The PDK used here is IHP SG13G2 with a modified .lib file: the timing, capacitance and power values were changed, while the .lef, .gds and wire RC files are unchanged. All results below are for the modified .lib, and differ from what the original PDK gives.

## src/rtl/timer_unit_pkg.sv

```systemverilog
// -----------------------------------------------------------------------------
// timer_unit_pkg
//   Shared constants for the memory-mapped countdown timers:
//     - bus windows of TIMER0 / TIMER1
//     - word offsets of the CTRL / PRESET / COUNT registers
//     - CTRL bit positions
//     - FSM state encodings
//     - MODE field encodings
//   Optional feature macro consumed by timer_unit: TIMER_AUTORELOAD_EN.
// -----------------------------------------------------------------------------
package timer_unit_pkg;

   // Byte-address windows of the two timer instances.
   localparam logic [31:0] TIMER0_LSA = 32'h0000_7F00;
   localparam logic [31:0] TIMER0_MSA = 32'h0000_7F0B;
   localparam logic [31:0] TIMER1_LSA = 32'h0000_7F10;
   localparam logic [31:0] TIMER1_MSA = 32'h0000_7F1B;

   // Word offsets, i.e. ADDR[3:2].
   localparam logic [1:0] CTRL_OFS   = 2'd0;
   localparam logic [1:0] PRESET_OFS = 2'd1;
   localparam logic [1:0] COUNT_OFS  = 2'd2;
   localparam logic [1:0] RSVD_OFS   = 2'd3;

   // CTRL bit positions.
   localparam int CTRL_EN_BIT   = 0;
   localparam int CTRL_MODE_LSB = 1;
   localparam int CTRL_MODE_MSB = 2;
   localparam int CTRL_IM_BIT   = 3;

   // FSM state encodings.
   localparam logic [1:0] TIMER_IDLE = 2'd0;
   localparam logic [1:0] TIMER_LOAD = 2'd1;
   localparam logic [1:0] TIMER_CNT  = 2'd2;
   localparam logic [1:0] TIMER_INT  = 2'd3;

   // MODE encodings; 2'b1x behaves as one-shot.
   localparam logic [1:0] MODE_ONESHOT = 2'b00;
   localparam logic [1:0] MODE_RELOAD  = 2'b01;

   // True only for the exact auto-reload encoding.
   function automatic logic is_reload_mode(input logic [1:0] mode);
      return (mode == MODE_RELOAD);
   endfunction

endpackage

```

## src/rtl/timer_unit.sv

```systemverilog
// -----------------------------------------------------------------------------
// timer_unit
//   Memory-mapped countdown timer on the data-memory bus. Software programs
//   PRESET and CTRL, the FSM loads COUNT from PRESET and decrements it to 0,
//   then raises irq_flag. irq = irq_flag & CTRL.IM.
//
//   Configuration macro: TIMER_AUTORELOAD_EN
//     defined   : MODE=01 reloads COUNT and pulses irq for one cycle.
//     undefined : MODE=01 behaves as one-shot (MODE still reads back).
//
//   Ports
//     clk      in   1      rising-edge clock
//     reset_n  in   1      asynchronous active-low reset
//     sel      in   1      address falls inside this timer's window
//     addr     in   2      word offset: 0=CTRL 1=PRESET 2=COUNT 3=reserved
//     wr_en    in   4      byte enables; only a full-word write commits
//     wdata    in   32     write data
//     rdata    out  32     combinational read of the addressed register
//     irq      out  1      level interrupt request
// -----------------------------------------------------------------------------
module timer_unit
   import timer_unit_pkg::*;
#(
   parameter int CNT_W  = 32,
   parameter int CTRL_W = 4
) (
   input  logic        clk,
   input  logic        reset_n,
   input  logic        sel,
   input  logic [1:0]  addr,
   input  logic [3:0]  wr_en,
   input  logic [31:0] wdata,
   output logic [31:0] rdata,
   output logic        irq
);

   localparam logic [CNT_W-1:0] CNT_ONE = CNT_W'(1);

   logic [1:0]        state_q,    state_d;
   logic [CTRL_W-1:0] ctrl_q,     ctrl_d;
   logic [CNT_W-1:0]  preset_q,   preset_d;
   logic [CNT_W-1:0]  count_q,    count_d;
   logic              irq_flag_q, irq_flag_d;

   logic wr_commit;
   logic auto_reload;

   // Byte or half-word stores into the timer are ignored completely.
   assign wr_commit = sel && (wr_en == 4'b1111);

`ifdef TIMER_AUTORELOAD_EN
   assign auto_reload = is_reload_mode(ctrl_q[CTRL_MODE_MSB:CTRL_MODE_LSB]);
`else
   assign auto_reload = 1'b0;
`endif

   // --------------------------------------------------------------------------
   // Next-state logic. The FSM always acts on the registered CTRL value, so a
   // freshly written EN is only seen on the following edge. The software write
   // is applied last so it overrides any hardware update of CTRL / irq_flag
   // made on the same edge.
   // --------------------------------------------------------------------------
   always_comb begin
      state_d    = state_q;
      ctrl_d     = ctrl_q;
      preset_d   = preset_q;
      count_d    = count_q;
      irq_flag_d = irq_flag_q;

      case (state_q)
         TIMER_IDLE: begin
            if (ctrl_q[CTRL_EN_BIT]) begin
               state_d = TIMER_LOAD;
            end
         end
         TIMER_LOAD: begin
            count_d = preset_q;
            state_d = TIMER_CNT;
         end
         TIMER_CNT: begin
            if (!ctrl_q[CTRL_EN_BIT]) begin
               // Disabled mid-count: COUNT freezes at its current value.
               state_d = TIMER_IDLE;
            end else if (count_q > CNT_ONE) begin
               count_d = count_q - CNT_ONE;
            end else begin
               // Covers PRESET=0 as well, so COUNT never underflows.
               count_d    = '0;
               irq_flag_d = 1'b1;
               state_d    = TIMER_INT;
            end
         end
         TIMER_INT: begin
            if (auto_reload) begin
               irq_flag_d = 1'b0;
               state_d    = TIMER_LOAD;
            end else begin
               // One-shot: flag stays up until software writes CTRL.
               ctrl_d[CTRL_EN_BIT] = 1'b0;
               state_d             = TIMER_IDLE;
            end
         end
         default: begin
            state_d = TIMER_IDLE;
         end
      endcase

      if (wr_commit) begin
         case (addr)
            CTRL_OFS: begin
               ctrl_d     = wdata[CTRL_W-1:0];
               irq_flag_d = 1'b0;
            end
            PRESET_OFS: begin
               preset_d = wdata[CNT_W-1:0];
            end
            default: begin
               // COUNT is read-only and the reserved slot has no storage.
            end
         endcase
      end
   end

   always_ff @(posedge clk or negedge reset_n) begin
      if (!reset_n) begin
         state_q    <= TIMER_IDLE;
         ctrl_q     <= '0;
         preset_q   <= '0;
         count_q    <= '0;
         irq_flag_q <= 1'b0;
      end else begin
         state_q    <= state_d;
         ctrl_q     <= ctrl_d;
         preset_q   <= preset_d;
         count_q    <= count_d;
         irq_flag_q <= irq_flag_d;
      end
   end

   // Read mux; narrower registers are zero-extended to the bus width.
   always_comb begin
      rdata = 32'h0;
      case (addr)
         CTRL_OFS:   rdata = 32'(ctrl_q);
         PRESET_OFS: rdata = 32'(preset_q);
         COUNT_OFS:  rdata = 32'(count_q);
         default:    rdata = 32'h0;
      endcase
   end

   assign irq = irq_flag_q & ctrl_q[CTRL_IM_BIT];

endmodule

```

## config.mk

```make
export PLATFORM = ihp-sg13g2
export DESIGN_NAME = timer_unit
export DESIGN_NICKNAME = d
export VERILOG_FILES = /design/src/rtl/timer_unit_pkg.sv /design/src/rtl/timer_unit.sv
export SDC_FILE = /design/constraint.sdc
export NUM_CORES = 1
export LEC_CHECK = 0
export BUFFER_PORTS_ARGS = -buffer_cell sg13g2_buf_2
export CORE_MARGIN = 20
export CORE_UTILIZATION = 44
export CTS_BUF_LIST = sg13g2_buf_8
export DETAILED_ROUTE_END_ITERATION = 7
export GPL_TIMING_DRIVEN = 0
export HOLD_SLACK_MARGIN = 0.02
export LIB_FILES = /design/modified/sg13g2_stdcell_typ_1p20V_25C.lib
export PLACE_DENSITY = 0.75
export SLEW_MARGIN = 0
export SYNTH_ARGS = -nofsm -noshare
export SYNTH_HDL_FRONTEND = slang
export SYNTH_SLANG_ARGS = --single-unit
```

## constraint.sdc

```tcl
create_clock -name clk -period 1.95 [get_ports clk]
set_input_delay 0.195 -clock clk [delete_from_list [all_inputs] [get_ports clk]]
set_output_delay 0.195 -clock clk [all_outputs]
set_load 0.01 [all_outputs]
```

## ihp-sg13g2_excerpts/config.mk

```make
# Excerpt of ihp-sg13g2/config.mk
# The design's config.mk overrides what is set with ?=.
export DONT_USE_CELLS += \
sg13g2_lgcp_1 \
sg13g2_sighold \
sg13g2_slgcp_1 \
sg13g2_dfrbp_2
export IO_PLACER_V ?= Metal2
export IO_PLACER_H ?= Metal3
export MIN_ROUTING_LAYER    ?= Metal2
export MAX_ROUTING_LAYER    ?= Metal5
```

## ihp-sg13g2_excerpts/tech.lef

```lef
# Excerpt of ihp-sg13g2/lef/sg13g2_tech.lef
LAYER Metal2
  TYPE ROUTING ;
  DIRECTION VERTICAL ;
  PITCH 0.48 ;
  WIDTH 0.20 ;
END Metal2
LAYER Metal3
  TYPE ROUTING ;
  DIRECTION HORIZONTAL ;
  PITCH 0.42 ;
  WIDTH 0.20 ;
END Metal3
LAYER Metal4
  TYPE ROUTING ;
  DIRECTION VERTICAL ;
  PITCH 0.48 ;
  WIDTH 0.20 ;
END Metal4
LAYER Metal5
  TYPE ROUTING ;
  DIRECTION HORIZONTAL ;
  PITCH 0.42 ;
  WIDTH 0.20 ;
END Metal5
# Excerpt of ihp-sg13g2/lef/sg13g2_stdcell.lef
SITE CoreSite
  CLASS CORE ;
  SIZE 0.48 BY 3.78 ;
END CoreSite
```

## ihp-sg13g2_excerpts/setRC.tcl

```tcl
# Excerpt of ihp-sg13g2/setRC.tcl
# Resistance in kohm and capacitance in pF, per um of wire. Final timing uses extracted values instead.
set_layer_rc -layer Metal2 -resistance 2.53519E-03 -capacitance 1.69121E-04
set_layer_rc -layer Metal3 -resistance 1.54329E-03 -capacitance 1.82832E-04
set_layer_rc -layer Metal4 -resistance 6.31424E-04 -capacitance 1.66454E-04
set_layer_rc -layer Metal5 -resistance 6.84051E-04 -capacitance 8.57431E-05
set_wire_rc -signal -resistance 2.07259E-03 -capacitance 1.73072E-04
set_wire_rc -clock -resistance 2.48603E-03 -capacitance 1.44812E-04
```

## ihp-sg13g2_excerpts/modified/cells.lib

```liberty
/* modified .lib: these are not the original PDK's values */
/* An excerpt, not the whole library; the values are the modified ones that the flow read. Cells:
   for some kinds of gate, the type with the most total area after synthesis of run 1. It also
   covers part of the worst setup path after layout of run 1. Delay tables are given for some arcs
   of that path, cut to the rows and columns near its slews and loads. Further tables are examples,
   with their first few index points only. Everything else is left out. */
/* /design/modified/sg13g2_stdcell_typ_1p20V_25C.lib (modified) */
library (sg13g2_stdcell_typ_1p20V_25C) {
  delay_model : table_lookup;
  capacitive_load_unit (1,pf);
  leakage_power_unit : "1pW";
  time_unit : "1ns";
  voltage_unit : "1V";
  input_threshold_pct_fall : 50;
  input_threshold_pct_rise : 50;
  nom_voltage : 1.2;
  output_threshold_pct_fall : 50;
  output_threshold_pct_rise : 50;
  slew_lower_threshold_pct_fall : 20;
  slew_lower_threshold_pct_rise : 20;
  slew_upper_threshold_pct_fall : 80;
  slew_upper_threshold_pct_rise : 80;
  power_lut_template (POWER_7x7ds1) {
    variable_1 : input_transition_time;
    variable_2 : total_output_net_capacitance;
  }
  lu_table_template (TIMING_DELAY_7x7ds1) {
    variable_1 : input_net_transition;
    variable_2 : total_output_net_capacitance;
  }
  power_lut_template (passive_POWER_7x1ds1) {
    variable_1 : input_transition_time;
  }
  cell (sg13g2_a22oi_1) {
    area : 10.8486;
    cell_leakage_power : 159.695;
    pin (Y) {
      direction : "output";
      function : "!((A1*A2)+(B1*B2))";
      timing () {
        related_pin : "A1";
        timing_sense : negative_unate;
        timing_type : combinational;
        cell_rise (TIMING_DELAY_7x7ds1) {
          index_1 ("0.0186, 0.0966");
          index_2 ("0.001, 0.0234");
          values ( \
            "0.0751647, 0.257914", \
            "0.114019, 0.30421" \
          );
        }
      }
    }
    pin (A1) {
      direction : "input";
      capacitance : 0.00366226;
    }
    pin (A2) {
      direction : "input";
      capacitance : 0.00365291;
    }
    pin (B1) {
      direction : "input";
      capacitance : 0.00358469;
    }
    pin (B2) {
      direction : "input";
      capacitance : 0.00355816;
    }
  }
  cell (sg13g2_and2_1) {
    area : 9.072;
    cell_leakage_power : 85.3182;
    pin (X) {
      direction : "output";
      function : "(A*B)";
      timing () {
        related_pin : "A";
        timing_sense : positive_unate;
        timing_type : combinational;
        cell_rise (TIMING_DELAY_7x7ds1) {
          index_1 ("0.0186, 0.0966, 0.174");
          index_2 ("0.001, 0.0234");
          values ( \
            "0.0749162, 0.152643", \
            "0.111291, 0.190117", \
            "0.13516, 0.21492" \
          );
        }
      }
    }
    pin (A) {
      direction : "input";
      capacitance : 0.00251713;
    }
    pin (B) {
      direction : "input";
      capacitance : 0.00251076;
    }
  }
  cell (sg13g2_buf_1) {
    area : 7.2576;
    cell_leakage_power : 100.388;
    pin (X) {
      direction : "output";
      function : "A";
    }
    pin (A) {
      direction : "input";
      capacitance : 0.00219549;
    }
  }
  cell (sg13g2_buf_16) {
    area : 45.36;
    pin (X) {
      direction : "output";
      function : "A";
      timing () {
        related_pin : "A";
        timing_sense : positive_unate;
        timing_type : combinational;
        cell_fall (TIMING_DELAY_7x7ds1) {
          index_1 ("0.0186, 0.0966");
          index_2 ("0.001, 0.3744");
          values ( \
            "0.0839535, 0.172315", \
            "0.133209, 0.223291" \
          );
        }
      }
    }
    pin (A) {
      direction : "input";
      capacitance : 0.0165384;
    }
  }
  cell (sg13g2_dfrbpq_1) {
    area : 48.9888;
    cell_leakage_power : 459.464;
    pin (Q) {
      direction : "output";
      function : "IQ";
      timing () {
        related_pin : "CLK";
        timing_sense : non_unate;
        timing_type : rising_edge;
        cell_fall (TIMING_DELAY_7x7ds1) {
          index_1 ("0.0186, 0.0966");
          index_2 ("0.001, 0.0234, 0.039");
          values ( \
            "0.189771, 0.257215, 0.299789", \
            "0.23603, 0.303629, 0.346372" \
          );
        }
      }
    }
    pin (CLK) {
      direction : "input";
      capacitance : 0.00240962;
      internal_power () {
        rise_power (passive_POWER_7x1ds1) {
          index_1 ("0.0186, 0.0966");
          values ( \
            "0.012041, 0.0116199" \
          );
        }
      }
    }
    pin (D) {
      direction : "input";
      capacitance : 0.00123507;
    }
    pin (RESET_B) {
      direction : "input";
      capacitance : 0.00442539;
    }
    ff (IQ,IQN) {
      clear : "RESET_B'";
      clocked_on : "CLK";
      next_state : "D";
    }
  }
  cell (sg13g2_inv_1) {
    area : 5.4432;
    cell_leakage_power : 69.9336;
    pin (Y) {
      direction : "output";
      function : "!(A)";
      timing () {
        related_pin : "A";
        timing_sense : negative_unate;
        timing_type : combinational;
        cell_rise (TIMING_DELAY_7x7ds1) {
          index_1 ("0.0186, 0.0966, 0.174");
          index_2 ("0.001, 0.0234");
          values ( \
            "0.0304358, 0.125647", \
            "0.0589534, 0.188521", \
            "0.0731998, 0.238324" \
          );
        }
      }
    }
    pin (A) {
      direction : "input";
      capacitance : 0.00246601;
    }
  }
  cell (sg13g2_mux2_1) {
    area : 18.144;
    cell_leakage_power : 231.559;
    pin (X) {
      direction : "output";
      function : "(!S*A0)+(S*A1)";
      timing () {
        related_pin : "A0";
        timing_sense : positive_unate;
        timing_type : combinational;
        cell_rise (TIMING_DELAY_7x7ds1) {
          index_1 ("0.0186, 0.0966");
          index_2 ("0.001, 0.0234, 0.039");
          values ( \
            "0.0847611, 0.160528, 0.208152", \
            "0.122863, 0.198986, 0.246714" \
          );
        }
      }
      internal_power () {
        related_pin : "S";
        rise_power (POWER_7x7ds1) {
          index_1 ("0.0186, 0.0966, 0.174");
          index_2 ("0.001, 0.0234, 0.039");
          values ( \
            "0.0087137, 0.00907908, 0.00910548", \
            "0.00862601, 0.00897286, 0.00902892", \
            "0.00859606, 0.00887494, 0.00893408" \
          );
        }
      }
    }
    pin (A0) {
      direction : "input";
      capacitance : 0.00264152;
    }
    pin (A1) {
      direction : "input";
      capacitance : 0.00274038;
    }
    pin (S) {
      direction : "input";
      capacitance : 0.00479779;
    }
  }
  cell (sg13g2_nand3_1) {
    area : 9.072;
    cell_leakage_power : 63.6449;
    pin (Y) {
      direction : "output";
      function : "!(A*B*C)";
      timing () {
        related_pin : "A";
        timing_sense : negative_unate;
        timing_type : combinational;
        cell_rise (TIMING_DELAY_7x7ds1) {
          index_1 ("0.0186, 0.0966");
          index_2 ("0.001, 0.0234");
          values ( \
            "0.0299738, 0.104583", \
            "0.0576742, 0.154871" \
          );
        }
      }
      internal_power () {
        related_pin : "C";
        rise_power (POWER_7x7ds1) {
          index_1 ("0.0186, 0.0966, 0.174");
          index_2 ("0.001, 0.0234");
          values ( \
            "0.00139702, 0.0014041", \
            "0.00127091, 0.00134072", \
            "0.00130648, 0.00130722" \
          );
        }
      }
    }
    pin (A) {
      direction : "input";
      capacitance : 0.00348452;
    }
    pin (B) {
      direction : "input";
      capacitance : 0.00364148;
    }
    pin (C) {
      direction : "input";
      capacitance : 0.0036048;
    }
  }
  cell (sg13g2_nor4_2) {
    area : 21.7728;
    cell_leakage_power : 203.526;
    pin (Y) {
      direction : "output";
      function : "!(A+B+C+D)";
      timing () {
        related_pin : "B";
        timing_sense : negative_unate;
        timing_type : combinational;
        cell_rise (TIMING_DELAY_7x7ds1) {
          index_1 ("0.0966, 0.174");
          index_2 ("0.001, 0.0468, 0.078");
          values ( \
            "0.193705, 0.599625, 0.871403", \
            "0.217977, 0.630839, 0.903192" \
          );
        }
      }
    }
    pin (A) {
      direction : "input";
      capacitance : 0.00650753;
    }
    pin (B) {
      direction : "input";
      capacitance : 0.00646039;
    }
    pin (C) {
      direction : "input";
      capacitance : 0.00640943;
    }
    pin (D) {
      direction : "input";
      capacitance : 0.00625339;
    }
  }
  cell (sg13g2_o21ai_1) {
    area : 9.072;
    cell_leakage_power : 78.5168;
    pin (Y) {
      direction : "output";
      function : "!((A1+A2)*B1)";
      timing () {
        related_pin : "A1";
        timing_sense : negative_unate;
        timing_type : combinational;
        cell_rise (TIMING_DELAY_7x7ds1) {
          index_1 ("0.0186, 0.0966, 0.174");
          index_2 ("0.001, 0.0234, 0.039");
          values ( \
            "0.100262, 0.33544, 0.496476", \
            "0.143022, 0.384048, 0.545508", \
            "0.170826, 0.425647, 0.587699" \
          );
        }
      }
    }
    pin (A1) {
      direction : "input";
      capacitance : 0.00320297;
    }
    pin (A2) {
      direction : "input";
      capacitance : 0.00317357;
    }
    pin (B1) {
      direction : "input";
      capacitance : 0.00304915;
    }
  }
  cell (sg13g2_or3_1) {
    area : 12.7008;
    pin (X) {
      direction : "output";
      function : "(A+B+C)";
      timing () {
        related_pin : "A";
        timing_sense : positive_unate;
        timing_type : combinational;
        cell_fall (TIMING_DELAY_7x7ds1) {
          index_1 ("0.0186, 0.0966");
          index_2 ("0.001, 0.0234, 0.039");
          values ( \
            "0.248645, 0.38879, 0.459612", \
            "0.29915, 0.439585, 0.511075" \
          );
        }
      }
    }
    pin (A) {
      direction : "input";
      capacitance : 0.00264611;
    }
    pin (B) {
      direction : "input";
      capacitance : 0.00257818;
    }
    pin (C) {
      direction : "input";
      capacitance : 0.00245114;
    }
  }
  cell (sg13g2_or4_1) {
    area : 14.5152;
    cell_leakage_power : 84.3941;
    pin (X) {
      direction : "output";
      function : "(A+B+C+D)";
    }
    pin (A) {
      direction : "input";
      capacitance : 0.00263961;
    }
    pin (B) {
      direction : "input";
      capacitance : 0.00254709;
    }
    pin (C) {
      direction : "input";
      capacitance : 0.00251368;
    }
    pin (D) {
      direction : "input";
      capacitance : 0.00242994;
    }
  }
}
```

Results with the modified .lib:
# Word level (Yosys, flattened, before mapping)

Index checks and enable logic that the tools add are counted.

Output and inout port bits: 33
Bits in latches: 0
Memory bits (read-only): 0
Input bits: 41
Memories: 0
Memory bits (writable): 0
Word-level logic and storage cells: 42
Register bits: 71

Multipliers: 0
Equality and inequality tests: 9
Reductions and logical operators: 8
Shifts and indexed selects: 0
$lt $le $gt $ge: 1
Divide/modulo/power cells: 0
Mux-type cells: 16
Bitwise logic cells: 1
$add $sub $neg: 1

Operators with widths:

| operator              | number |
|---|---|
| $pmux 32 s3           | 1 |
| $mux 32               | 2 |
| $pmux 32 s2           | 1 |
| $gt 32x1->1 const B   | 1 |
| $sub 32x1->32 const B | 1 |
| $mux 1                | 8 |
| $pmux 2 s4            | 1 |
| $reduce_and 2->1      | 4 |
| $eq 2x2->1 const B    | 3 |
| $mux 2                | 3 |
| $eq 2x1->1 const B    | 2 |
| $eq 4x4->1 const B    | 1 |
| $logic_not 2->1       | 2 |
| $ne 2x2->1 const B    | 2 |
| $ne 3x3->1 const B    | 1 |
| $reduce_bool 2->1     | 1 |
| $and 1x1->1           | 1 |
| $logic_and 1x1->1     | 1 |

# Longest topological paths before layout

Gate-level depths: netlist of run 1.

Word-level depth: 6
Mapped depth: 9
Depth with buffers taken out: 6

# Worst setup path after synthesis of run 1

OpenSTA, ideal clock, no wires.

Kind: register -> register
From: reg count_q[10]
To: reg count_q[5]
Stages on the path, launching flop included: 9
Path buffers: 3
Setup slack: 140 ps
Clock period less this slack: 1810 ps
Required time: 1787 ps
Library setup time: 163 ps
Data arrival time: 1648 ps
Path through: dfrbpq_1 -> buf_8 -> or4_1 -> nor4_2 -> nand4_1 -> buf_4 -> buf_16 -> a22oi_1 -> nand3_1

Cells in the longest elaborated chain, start to end: 4

RTL lines:

| item                   | line              | text |
|---|---|---|
| from (decl)            | timer_unit.sv:42  | `logic [CNT_W-1:0] count_q, count_d;` |
| from (signal assigned) | timer_unit.sv:135 | `count_q <= count_d;` |
| $gt 32x1->1            | timer_unit.sv:84  | `end else if (count_q > CNT_ONE) begin` |
| $mux 32                | timer_unit.sv:84  |  |
| $mux 32                | timer_unit.sv:81  | `if (!ctrl_q[CTRL_EN_BIT]) begin` |
| $pmux 32 s2            | timer_unit.sv:70  | `case (state_q)` |

No other way between the ends. The select of a mux whose other input is x is not followed.
A chain may end at the register's enable or synchronous reset.

# Final worst setup path of run 1

From: reg count_q[5]
To: reg count_q[26]

Cells in the longest elaborated chain, start to end: 4
Elaborated cells on any way between the ends: 5
Those cells by class: add/sub: 1; order compare: 1; mux: 3

RTL lines:

| item                                                | line |
|---|---|
| $sub 32x1->32 / $gt 32x1->1 (equally long branches) | timer_unit.sv:85, timer_unit.sv:84 |
| $mux 32 (*)                                         | timer_unit.sv:84 |
| $mux 32 (*)                                         | timer_unit.sv:81 |
| $pmux 32 s2 (*)                                     | timer_unit.sv:70 |

Mark *: on every way between the ends. The rest lies on a longest branch, timed or not. The select of a mux whose other input is x is not followed.

# The excerpt's cells in the synthesized netlist of run 1

Cells by type:

| cell             | number | area (um2) |
|---|---|---|
| dfrbpq_1         | 71     | 3478.2 |
| mux2_1           | 36     | 653.2 |
| nand3_1          | 49     | 444.5 |
| a22oi_1          | 37     | 401.4 |
| inv_1            | 37     | 201.4 |
| buf_1            | 27     | 196.0 |
| nor4_2           | 6      | 130.6 |
| o21ai_1          | 14     | 127.0 |
| and2_1           | 10     | 90.7 |
| buf_16           | 2      | 90.7 |
| or4_1            | 6      | 87.1 |
| or3_1            | 3      | 38.1 |
| other types (19) | 194    | 1966.8 |
| total            | 492    | 7905.8 |

# Slew, load and delay along the final worst setup path of run 1

Loads are pin plus wire capacitance. Wire resistance can move a delay away from a plain table lookup.

Kind: register -> register
Launch clock arrival: 0.3100 ns

Arcs:

| cell     | arc      | edges        | wire delay to the input (ns) | slew at the input (ns) | output load (pF) | arc delay (ns) |
|---|---|---|---|---|---|---|
| dfrbpq_1 | CLK to Q | rise to fall | 0.0000                       | 0.0398                 | 0.0087           | 0.2254 |
| buf_8    | A to X   | fall to fall | 0.0001                       | 0.0436                 | 0.0214           | 0.1093 |
| or3_1    | A to X   | fall to fall | 0.0003                       | 0.0320                 | 0.0178           | 0.3625 |
| nor4_2   | B to Y   | fall to rise | 0.0002                       | 0.1511                 | 0.0151           | 0.3373 |
| nand4_1  | D to Y   | rise to fall | 0.0004                       | 0.2796                 | 0.0126           | 0.2875 |
| buf_8    | A to X   | fall to fall | 0.0002                       | 0.2108                 | 0.0666           | 0.2100 |
| buf_16   | A to X   | fall to fall | 0.0006                       | 0.0604                 | 0.0373           | 0.1189 |
| buf_16   | A to X   | fall to fall | 0.0005                       | 0.0320                 | 0.0145           | 0.0956 |
| nand3_1  | A to Y   | fall to rise | 0.0002                       | 0.0256                 | 0.0132           | 0.0742 |
| nand4_1  | D to Y   | rise to fall | 0.0003                       | 0.1008                 | 0.0056           | 0.1724 |

Data arrival time: 2.3059 ns
Required time: 2.0772 ns
Setup slack: -0.2286 ns

Results with the modified .lib:
==> results of run 1 <==
power groups by stage:
stage	Combinational [W]	Clock (W)	Sequential, W
after floorplan	0.00110	0	0.00277
after global placement	0.00144	0	0.00281
after detailed placement	0.00154	0	0.00282
after CTS	0.00168	0.000845	0.00280
after global routing	0.00186	0.000901	0.00284
final	0.00173	0.000826	0.00282
metal layers:
metal	part of all wire [%]	vias up
Metal5	0.57	-
Metal1	-	2114
Metal4	7.3	13
Metal2	48	2064
Metal3	45	263
stage by stage:
step	area, um2	hold WS (ps)	total power (W)
finish	9750	111	0.00538
global route	9750	72.6	0.00560
CTS	9730	91.7	0.00533
detailed placement	8870	372	0.00436
global placement	8560	359	0.00425
floorplan	7910	314	0.00386
flip-flops by register name, summed over array words and instances (netlist names):
register,flops
count_q,32
preset_q,32
ctrl_q,4
state_q,2
irq_flag_q,1
cells in the final DEF (no fill, tap or decap), types with 15 or more instances in the layout:
cell type and instances:
sg13g2_mux2_1 36, sg13g2_nand4_1 39, sg13g2_a21oi_1 15, sg13g2_buf_1 62, sg13g2_inv_1 46, sg13g2_nand3_1 49
sg13g2_buf_4 15, sg13g2_buf_2 95, sg13g2_dfrbpq_1 67, sg13g2_nand2_1 39, sg13g2_a22oi_1 37, sg13g2_buf_8 25
final timing paths:
| kind | from | endpoint | slack [ps] | cells past startpoint |
|---|---|---|---|---|
| max | count_q[5]$_DFFE_PN0P_ | count_q[26]$_DFFE_PN0P_ | -230 | 9 |
| min | wdata[5] | preset_q[5]$_DFFE_PN0P_ | 110 | 2 |
| max reg2reg | count_q[5]$_DFFE_PN0P_ | count_q[26]$_DFFE_PN0P_ | -230 | 9 |
| max in group asynchronous | reset_n | count_q[11]$_DFFE_PN0P_ | 870 | 4 |
| min in group asynchronous | reset_n | preset_q[29]$_DFFE_PN0P_ | 540 | 3 |
| min reg2reg | ctrl_q[2]$_DFFE_PN0P_ | ctrl_q[2]$_DFFE_PN0P_ | 380 | 1 |
cell families (layout without fill, tap and decap cells):
kind of cell | count (synthesis) | count (layout)
and+or+nand+nor | 219 | 219
AOI/OAI and AO/OA | 70 | 70
DFF | 71 | 71
muxes | 36 | 36
buffers and inverters | 96 | 251
cells in the mapped netlist, drive strengths merged, types with 6 or more instances:
cell,n
a21oi,18
a22oi,37
and2,10
buf,58
dfrbpq,71
inv,38
mux2,36
nand2,41
nand3,49
nand3b,12
nand4,39
nor2,12
nor2b,11
nor3,15
nor4,11
o21ai,14
or4,6
cell type report:
class	count	area (um2)
plain buffers	53	628
clock buffers	17	401
clock inverters	9	49.0
fillers	950	7400
inverters	38	209
multi-input cells	325	3570
flip-flops and latches	71	3490
repair buffers	134	1410
repair_timing:
action | in CTS | in global routing
pin swaps | 32 | 11
setup endpoints to repair | 51 | 61
setup buffers | 16 | 3
hold endpoints to repair | 0 | 0
resized for setup | 46 | 15
==> flow_summary.html, run 1 <==
<table>
<tr><th>Metric</th><th>Value</th></tr>
<tr><th colspan="2">Run status</th></tr>
<tr><td>Outcome</td><td>finished with violations</td></tr>
<tr><td>Violations in the final reports</td><td>max-fanout violations, negative setup slack</td></tr>
<tr><th colspan="2">Die</th></tr>
<tr><td>Total Die Area</td><td>about 30000 um2</td></tr>
<tr><td>Initial Util</td><td>a little under half</td></tr>
<tr><td>Top-level port count</td><td>74</td></tr>
<tr><td>Die X-Extent</td><td>roughly 170 um</td></tr>
<tr><td>Number of rows created at floorplan</td><td>34</td></tr>
<tr><td>Area of the core</td><td>between 15000 and 20000 um2</td></tr>
<tr><td>Tap cell count</td><td>0</td></tr>
<tr><td>Chip height</td><td>about 170 um</td></tr>
<tr><th colspan="2">STA</th></tr>
<tr><td>Relative max-transition margin</td><td>about 70%</td></tr>
<tr><td>Number of hold violations in the final report</td><td>0</td></tr>
<tr><td>Final worst-path cycle share</td><td>112%</td></tr>
<tr><td>Worst clock skew</td><td>roughly 5.6 ps</td></tr>
<tr><td>Unrepaired setup endpoints after global routing</td><td>yes</td></tr>
<tr><td>Total Negative Setup Slacks</td><td>-4730 ps</td></tr>
<tr><td>Fin. max-slew vios</td><td>0</td></tr>
<tr><td>Final worst slack</td><td>-229 ps</td></tr>
<tr><td>Clock period minus worst slack</td><td>between 2000 and 2500 ps</td></tr>
<tr><td>Max-fanout violation count</td><td>1</td></tr>
<tr><td>Pin slew with the least headroom to its limit</td><td>roughly 740 ps</td></tr>
<tr><td>Setup violation total in the final timing report</td><td>32</td></tr>
<tr><td>Upper clock frequency limit</td><td>around 460 MHz</td></tr>
<tr><th colspan="2">Place</th></tr>
<tr><td>Worst slack at placement</td><td>-736 ps</td></tr>
<tr><td>PortBufs</td><td>just over 70</td></tr>
<tr><td>Placer Congestion</td><td>around 0.53</td></tr>
<tr><td>DP HPWL</td><td>between 15000 and 20000 um</td></tr>
<tr><td>Placed cell count</td><td>around 610</td></tr>
<tr><th colspan="2">GRT</th></tr>
<tr><td>Layer with the highest usage after global routing</td><td>Metal2</td></tr>
<tr><td>First-pass GRT wire length</td><td>roughly 31000 um</td></tr>
<tr><td>Metal2 routing resource usage after global routing</td><td>21.8%</td></tr>
<tr><td>Number of global-route vias before repair</td><td>about 4.4k</td></tr>
<tr><td>Number of antenna violations at the first check in global routing</td><td>0</td></tr>
<tr><td>Maximum number of pins on one net before global-route repair</td><td>17</td></tr>
<tr><td>Global routing Metal4 resource utilization</td><td>0.580%</td></tr>
<tr><td>Overall track demand over capacity in global routing</td><td>a little under a tenth</td></tr>
<tr><td>Total gr overflow</td><td>0</td></tr>
<tr><td>Global-route Metal3 utilization</td><td>14.5%</td></tr>
<tr><th colspan="2">Logic synthesis</th></tr>
<tr><td>Unique masters post-synth</td><td>31</td></tr>
<tr><td>Post-synthesis cell type with the largest combined area</td><td>sg13g2_dfrbpq_1</td></tr>
<tr><td>Netlist area before placement</td><td>between 7000 and 8000 um2</td></tr>
<tr><td>Number of standard cells after synthesis</td><td>492</td></tr>
<tr><td>Combinational family with the most area after synthesis</td><td>simple AND/OR/NAND/NOR gates</td></tr>
<tr><td>Share of synthesized area occupied by flip-flops and latches</td><td>between 40% and 50%</td></tr>
<tr><td>Share of the synthesized netlist area taken by xor and xnor gates</td><td>0%</td></tr>
<tr><td>Top flip-flop cell by instance count after synthesis</td><td>sg13g2_dfrbpq_1</td></tr>
<tr><td>Number of flip-flops and latches in the synthesized netlist</td><td>71</td></tr>
<tr><td>Average size of a mapped cell</td><td>between 15 and 20 um2</td></tr>
<tr><td>Share of Yosys cell area claimed by the top area cell type</td><td>a little over two fifths</td></tr>
<tr><td>Post-synthesis net count</td><td>533</td></tr>
<tr><td>Post-synthesis mux area share</td><td>8.26%</td></tr>
<tr><td>Number of warning messages in the yosys log</td><td>1</td></tr>
<tr><td>Share of the synthesized area in compound gates (AO/OA/AOI/OAI)</td><td>8.91%</td></tr>
<tr><td>Basic-gate share of the synthesized area counting and, or, nand and nor cells</td><td>between 20% and 30%</td></tr>
<tr><td>Area contributors post-synth</td><td>sg13g2_dfrbpq_1 44%, sg13g2_mux2_1 8.3%, sg13g2_nand3_1 5.6%</td></tr>
<tr><th colspan="2">Worst setup path</th></tr>
<tr><td>Worst EP arrival</td><td>approximately 2300 ps</td></tr>
<tr><td>Max stage delay on crit path</td><td>about 360 ps</td></tr>
<tr><td>Cell with the largest stage delay on the worst path</td><td>sg13g2_or3_1</td></tr>
<tr><td>Capturing element type of the critical path</td><td>flip-flop</td></tr>
<tr><td>Startpoint type of the worst setup path</td><td>flip-flop</td></tr>
<tr><td>Path type of the worst setup path</td><td>flip-flop to flip-flop</td></tr>
<tr><td>Chain of cells forming the critical path</td><td>buf_8 -&gt; or3_1 -&gt; nor4_2 -&gt; nand4_1 -&gt; buf_8 -&gt; buf_16 -&gt; buf_16 -&gt; nand3_1 -&gt; nand4_1</td></tr>
<tr><td>Worst path bufs/invs</td><td>4</td></tr>
<tr><td>CP top delay family</td><td>simple AND/OR/NAND/NOR gates</td></tr>
<tr><td>Worst path required time</td><td>between 2000 and 2500 ps</td></tr>
<tr><td>Crit Path Max Fanout</td><td>5</td></tr>
<tr><th colspan="2">CTS</th></tr>
<tr><td>Buffer depth of the longest clock path</td><td>2</td></tr>
<tr><td>Clock latency at the later pin of the worst-skew pair</td><td>310 ps</td></tr>
<tr><td>CTS tree</td><td>built</td></tr>
<tr><td>Num Clock Sinks</td><td>71</td></tr>
<tr><td>CTS buffer count</td><td>17</td></tr>
<tr><td>Root Driver</td><td>sg13g2_buf_8</td></tr>
<tr><td>H-tree depth</td><td>4</td></tr>
<tr><td>Total of hold buffers inserted after clock tree synthesis</td><td>0</td></tr>
<tr><td>Clock slew at reported path FFs</td><td>40 ps</td></tr>
<tr><th colspan="2">Detailed routing</th></tr>
<tr><td>Length of routed Metal3 wiring</td><td>8990 um</td></tr>
<tr><td>Number of DRC violations after detailed routing</td><td>0</td></tr>
<tr><td>Routed WL per cell</td><td>around 31 um</td></tr>
<tr><td>Antenna Violating Nets Remaining</td><td>0</td></tr>
<tr><td>Metal2 wire length</td><td>between 9000 and 10000 um</td></tr>
<tr><td>Metal4 Routed Length</td><td>1470 um</td></tr>
<tr><td>First-pass DRT Iterations</td><td>4</td></tr>
<tr><td>Ratio of routed vias to standard cells</td><td>approximately 6.9</td></tr>
<tr><td>Total length of routed wires</td><td>20200 um</td></tr>
<tr><td>Number of vias after detailed routing</td><td>about 4.5k</td></tr>
<tr><td>DRT iter0 DRCs</td><td>roughly 370</td></tr>
<tr><th colspan="2">Power and ir drop</th></tr>
<tr><td>Psw</td><td>approximately 0.0017 W</td></tr>
<tr><td>Clock network power share</td><td>between 10% and 20%</td></tr>
<tr><td>Internal power</td><td>between 0.003 and 0.004 W</td></tr>
<tr><td>Worst voltage drop across the vdd grid</td><td>around 0.0073 V</td></tr>
<tr><td>Switching Share</td><td>a little under a third</td></tr>
<tr><td>Leakage</td><td>slightly above 400 nW</td></tr>
<tr><td>Flop pwr share</td><td>a little over half</td></tr>
<tr><td>Combinational power share</td><td>between 30% and 40%</td></tr>
<tr><td>Pwr Density</td><td>551 nW/um2</td></tr>
<tr><th colspan="2">Finish</th></tr>
<tr><td>Number of standard cells in the final layout excluding fillers</td><td>between 600 and 700</td></tr>
<tr><td># nets final</td><td>between 600 and 700</td></tr>
<tr><td>Antenna cell count</td><td>0</td></tr>
<tr><td>Final standard cell utilization of the core</td><td>a little under three fifths</td></tr>
<tr><td>Share of cells above drive strength 1</td><td>25.3%</td></tr>
<tr><td>Synth-to-Final Area Change</td><td>23.3%</td></tr>
<tr><th colspan="2">Job</th></tr>
<tr><td>Maximum Capacitance Violations</td><td>0</td></tr>
<tr><th colspan="2">Hold path</th></tr>
<tr><td>Hold Path Class</td><td>primary input to flip-flop</td></tr>
</table>
(Power assumes the default switching activity.)
==> inputs of run 2 (changes only) <==
- REMOVE_ABC_BUFFERS: default -> 1
- TNS_END_PERCENT: default -> 20
Results with the modified .lib:
==> run 2 against run 1 <==
Wire length shrank 5.2%. Fmax grew 2.3%. Sequential cell count is the same. The run still ends with max-fanout violations, negative setup slack unresolved. Critical path type unchanged. First-iteration DRC count shrank 19%. Worst hold slack lost 2.4 ps. Critical path depth shrank 1. Sequential power grew 4%. Largest power group unchanged. Combinational power shrank 9.8%. Total power shrank 1.1%. Via count shrank 3.5%.
==> flow_summary.html, run 2 (synthesis gave the netlist of run 1 again) <==
<table>
<tr><th>Metric</th><th>Value</th></tr>
<tr><th colspan="2">Die</th></tr>
<tr><td>Die X-Extent</td><td>174 um</td></tr>
<tr><td>Chip height</td><td>174 um</td></tr>
<tr><td>Top-level port count</td><td>74</td></tr>
<tr><td>Number of rows created at floorplan</td><td>34</td></tr>
<tr><td>Total Die Area</td><td>~30000 um2</td></tr>
<tr><td>Tap cell count</td><td>0</td></tr>
<tr><td>Area of the core</td><td>~17000 um2</td></tr>
<tr><td>Initial Util</td><td>between 40% and 50%</td></tr>
<tr><th colspan="2">STA</th></tr>
<tr><td>Final worst slack</td><td>-180 ps</td></tr>
<tr><td>Final worst-path cycle share</td><td>109%</td></tr>
<tr><td>Total Negative Setup Slacks</td><td>-2360 ps</td></tr>
<tr><td>Worst hold margin</td><td>between 100 and 150 ps</td></tr>
<tr><td>Setup violation total in the final timing report</td><td>29</td></tr>
<tr><td>Clock period minus worst slack</td><td>around 2100 ps</td></tr>
<tr><td>Upper clock frequency limit</td><td>between 400 and 500 MHz</td></tr>
<tr><td>Pin slew with the least headroom to its limit</td><td>422 ps</td></tr>
<tr><td>Max-fanout violation count</td><td>1</td></tr>
<tr><td>Worst clock skew</td><td>around 6.5 ps</td></tr>
<tr><td>Number of hold violations in the final report</td><td>0</td></tr>
<tr><td>Fin. max-slew vios</td><td>0</td></tr>
<tr><td>Relative max-transition margin</td><td>83.2%</td></tr>
<tr><td>Unrepaired setup endpoints after global routing</td><td>yes</td></tr>
<tr><th colspan="2">Finish</th></tr>
<tr><td>Most common cell after layout, fill and taps aside</td><td>sg13g2_buf_2</td></tr>
<tr><td>Largest registers</td><td>count_q x32, preset_q x32, ctrl_q x4</td></tr>
<tr><td># nets final</td><td>~660</td></tr>
<tr><td>Commonest cells after routing, fill and taps aside</td><td>83 x sg13g2_buf_2, 63 x sg13g2_dfrbpq_1, 57 x sg13g2_buf_1</td></tr>
<tr><td>Antenna cell count</td><td>0</td></tr>
<tr><td>Synth-to-Final Area Change</td><td>19.6%</td></tr>
<tr><td>Number of standard cells in the final layout excluding fillers</td><td>622</td></tr>
<tr><td>Share of cells above drive strength 1</td><td>approximately 25%</td></tr>
<tr><td>Cell area after layout</td><td>roughly 9500 um2</td></tr>
<tr><th colspan="2">Power and ir drop</th></tr>
<tr><td>Clock network power share</td><td>15.7%</td></tr>
<tr><td>Leakage</td><td>~420 nW</td></tr>
<tr><td>Switching Share</td><td>between 30% and 40%</td></tr>
<tr><td>Pwr Density</td><td>between 500 and 600 nW/um2</td></tr>
<tr><td>Worst voltage drop across the vdd grid</td><td>approximately 0.0069 V</td></tr>
<tr><td>Flop pwr share</td><td>a little over half</td></tr>
<tr><td>Psw</td><td>around 0.0017 W</td></tr>
<tr><td>Combinational power share</td><td>~29%</td></tr>
<tr><td>Internal power</td><td>approximately 0.0036 W</td></tr>
<tr><th colspan="2">Detailed routing</th></tr>
<tr><td>First-pass DRT Iterations</td><td>4</td></tr>
<tr><td>Number of vias after detailed routing</td><td>4300</td></tr>
<tr><td>Ratio of routed vias to standard cells</td><td>approximately 7</td></tr>
<tr><td>Number of DRC violations after detailed routing</td><td>0</td></tr>
<tr><td>Total length of routed wires</td><td>around 19000 um</td></tr>
<tr><td>Length of routed Metal3 wiring</td><td>about 8500 um</td></tr>
<tr><td>Highest routed layer</td><td>Metal5</td></tr>
<tr><td>Antenna Violating Nets Remaining</td><td>0</td></tr>
<tr><td>Metal2 wire length</td><td>between 9000 and 10000 um</td></tr>
<tr><td>DRT iter0 DRCs</td><td>slightly above 300</td></tr>
<tr><td>Routed WL per cell</td><td>a little over 30 um</td></tr>
<tr><td>Metal4 Routed Length</td><td>about 1400 um</td></tr>
<tr><th colspan="2">CTS</th></tr>
<tr><td>CTS buffer count</td><td>17</td></tr>
<tr><td>Num Clock Sinks</td><td>between 70 and 80</td></tr>
<tr><td>Total of hold buffers inserted after clock tree synthesis</td><td>0</td></tr>
<tr><td>Buffer depth of the longest clock path</td><td>2</td></tr>
<tr><td>CTS tree</td><td>built</td></tr>
<tr><td>Clock slew at reported path FFs</td><td>about 40 ps</td></tr>
<tr><td>H-tree depth</td><td>4</td></tr>
<tr><td>Root Driver</td><td>sg13g2_buf_8</td></tr>
<tr><td>Clock latency at the later pin of the worst-skew pair</td><td>~310 ps</td></tr>
<tr><th colspan="2">Run status</th></tr>
<tr><td>Outcome</td><td>finished with violations</td></tr>
<tr><td>Violations in the final reports</td><td>max-fanout violations, negative setup slack</td></tr>
<tr><th colspan="2">Worst setup path</th></tr>
<tr><td>Worst EP arrival</td><td>between 2000 and 2500 ps</td></tr>
<tr><td>Worst path bufs/invs</td><td>3</td></tr>
<tr><td>Cell with the largest stage delay on the worst path</td><td>sg13g2_or3_1</td></tr>
<tr><td>Path type of the worst setup path</td><td>flip-flop to flip-flop</td></tr>
<tr><td>Crit Path Max Fanout</td><td>8</td></tr>
<tr><td>Chain of cells forming the critical path</td><td>or3_1 -&gt; nor4_2 -&gt; nand4_1 -&gt; buf_2 -&gt; buf_8 -&gt; buf_16 -&gt; nand4_1 -&gt; nand4_1</td></tr>
<tr><td>Startpoint type of the worst setup path</td><td>flip-flop</td></tr>
<tr><td>Worst path required time</td><td>between 2000 and 2500 ps</td></tr>
<tr><td>Max stage delay on crit path</td><td>approximately 400 ps</td></tr>
<tr><td>Length in cells of the worst reg-to-reg path</td><td>8</td></tr>
<tr><td>Dominant cell type by count on the critical path</td><td>sg13g2_nand4_1</td></tr>
<tr><td>CP top delay family</td><td>simple AND/OR/NAND/NOR gates</td></tr>
<tr><td>Capturing element type of the critical path</td><td>flip-flop</td></tr>
<tr><td>Critical path depth</td><td>8</td></tr>
<tr><th colspan="2">Place</th></tr>
<tr><td>DP HPWL</td><td>~14000 um</td></tr>
<tr><td>Cell area after placement</td><td>around 8300 um2</td></tr>
<tr><td>Worst slack at placement</td><td>-1110 ps</td></tr>
<tr><td>PortBufs</td><td>73</td></tr>
<tr><td>Placer Congestion</td><td>between 0.5 and 0.6</td></tr>
<tr><td>Placed cell count</td><td>~570</td></tr>
<tr><th colspan="2">GRT</th></tr>
<tr><td>Number of global-route vias before repair</td><td>4234</td></tr>
<tr><td>Overall track demand over capacity in global routing</td><td>slightly above 8%</td></tr>
<tr><td>First-pass GRT wire length</td><td>approximately 29000 um</td></tr>
<tr><td>Total gr overflow</td><td>0</td></tr>
<tr><td>Number of antenna violations at the first check in global routing</td><td>0</td></tr>
<tr><td>Maximum number of pins on one net before global-route repair</td><td>17</td></tr>
<tr><th colspan="2">Job</th></tr>
<tr><td>Maximum Capacitance Violations</td><td>0</td></tr>
<tr><th colspan="2">Hold path</th></tr>
<tr><td>Instance count along the most critical hold path</td><td>2</td></tr>
<tr><td>Hold Path Class</td><td>primary input to flip-flop</td></tr>
</table>
## run 2: metal layers
metal   GRT usage (%)  up-vias
Metal1              -     2065
Metal2           20.7     1998
Metal3           13.2      231
Metal4          0.223        6
Metal5              0        -
## run 2: stage by stage
| stage | power, W | util (%) |
|---|---|---|
| CTS | 0.00518 | 53.9 |
| global placement | 0.00415 | 46.0 |
| global route | 0.00554 | 55.1 |
| finish | 0.00532 | 55.1 |
| detailed placement | 0.00419 | 48.5 |
| floorplan | 0.00367 | - |
## run 2: power groups by stage
stage               logic (W)  clock network [W]  registers (W)
floorplan            0.000820                  0        0.00285
global placement      0.00117                  0        0.00297
detailed placement    0.00125                  0        0.00293
CTS                   0.00144           0.000842        0.00290
global route          0.00168           0.000905        0.00295
finish                0.00156           0.000836        0.00292
## run 2: cell type report
cell class                 instances  area [um2]
clock inverter                     9        49.0
inverter                          38         220
timing repair buffer             162        1680
multi-input combinational        325        3610
fill                             951        7700
sequential                        71        3490
clock buffer                      17         401
## run 2: timing repair
| action | 4_1_cts | 5_1_grt |
|---|---|---|
| pin swaps | 25 | 12 |
| resized for setup | 62 | 27 |
| endpoints found under the setup margin | 50 | 50 |
| setup buffers | 26 | 5 |
## run 2: final timing paths
path | end | slack [ps] | start
max in group asynchronous | preset_q[23]$_DFFE_PN0P_ | 730 | reset_n
worst max-delay path | count_q[30]$_DFFE_PN0P_ | -180 | count_q[4]$_DFFE_PN0P_
worst max register to register | count_q[30]$_DFFE_PN0P_ | -180 | count_q[4]$_DFFE_PN0P_
min in group asynchronous | preset_q[30]$_DFFE_PN0P_ | 430 | reset_n
worst min-delay path | preset_q[8]$_DFFE_PN0P_ | 110 | wdata[8]
worst min register to register | ctrl_q[2]$_DFFE_PN0P_ | 390 | ctrl_q[2]$_DFFE_PN0P_
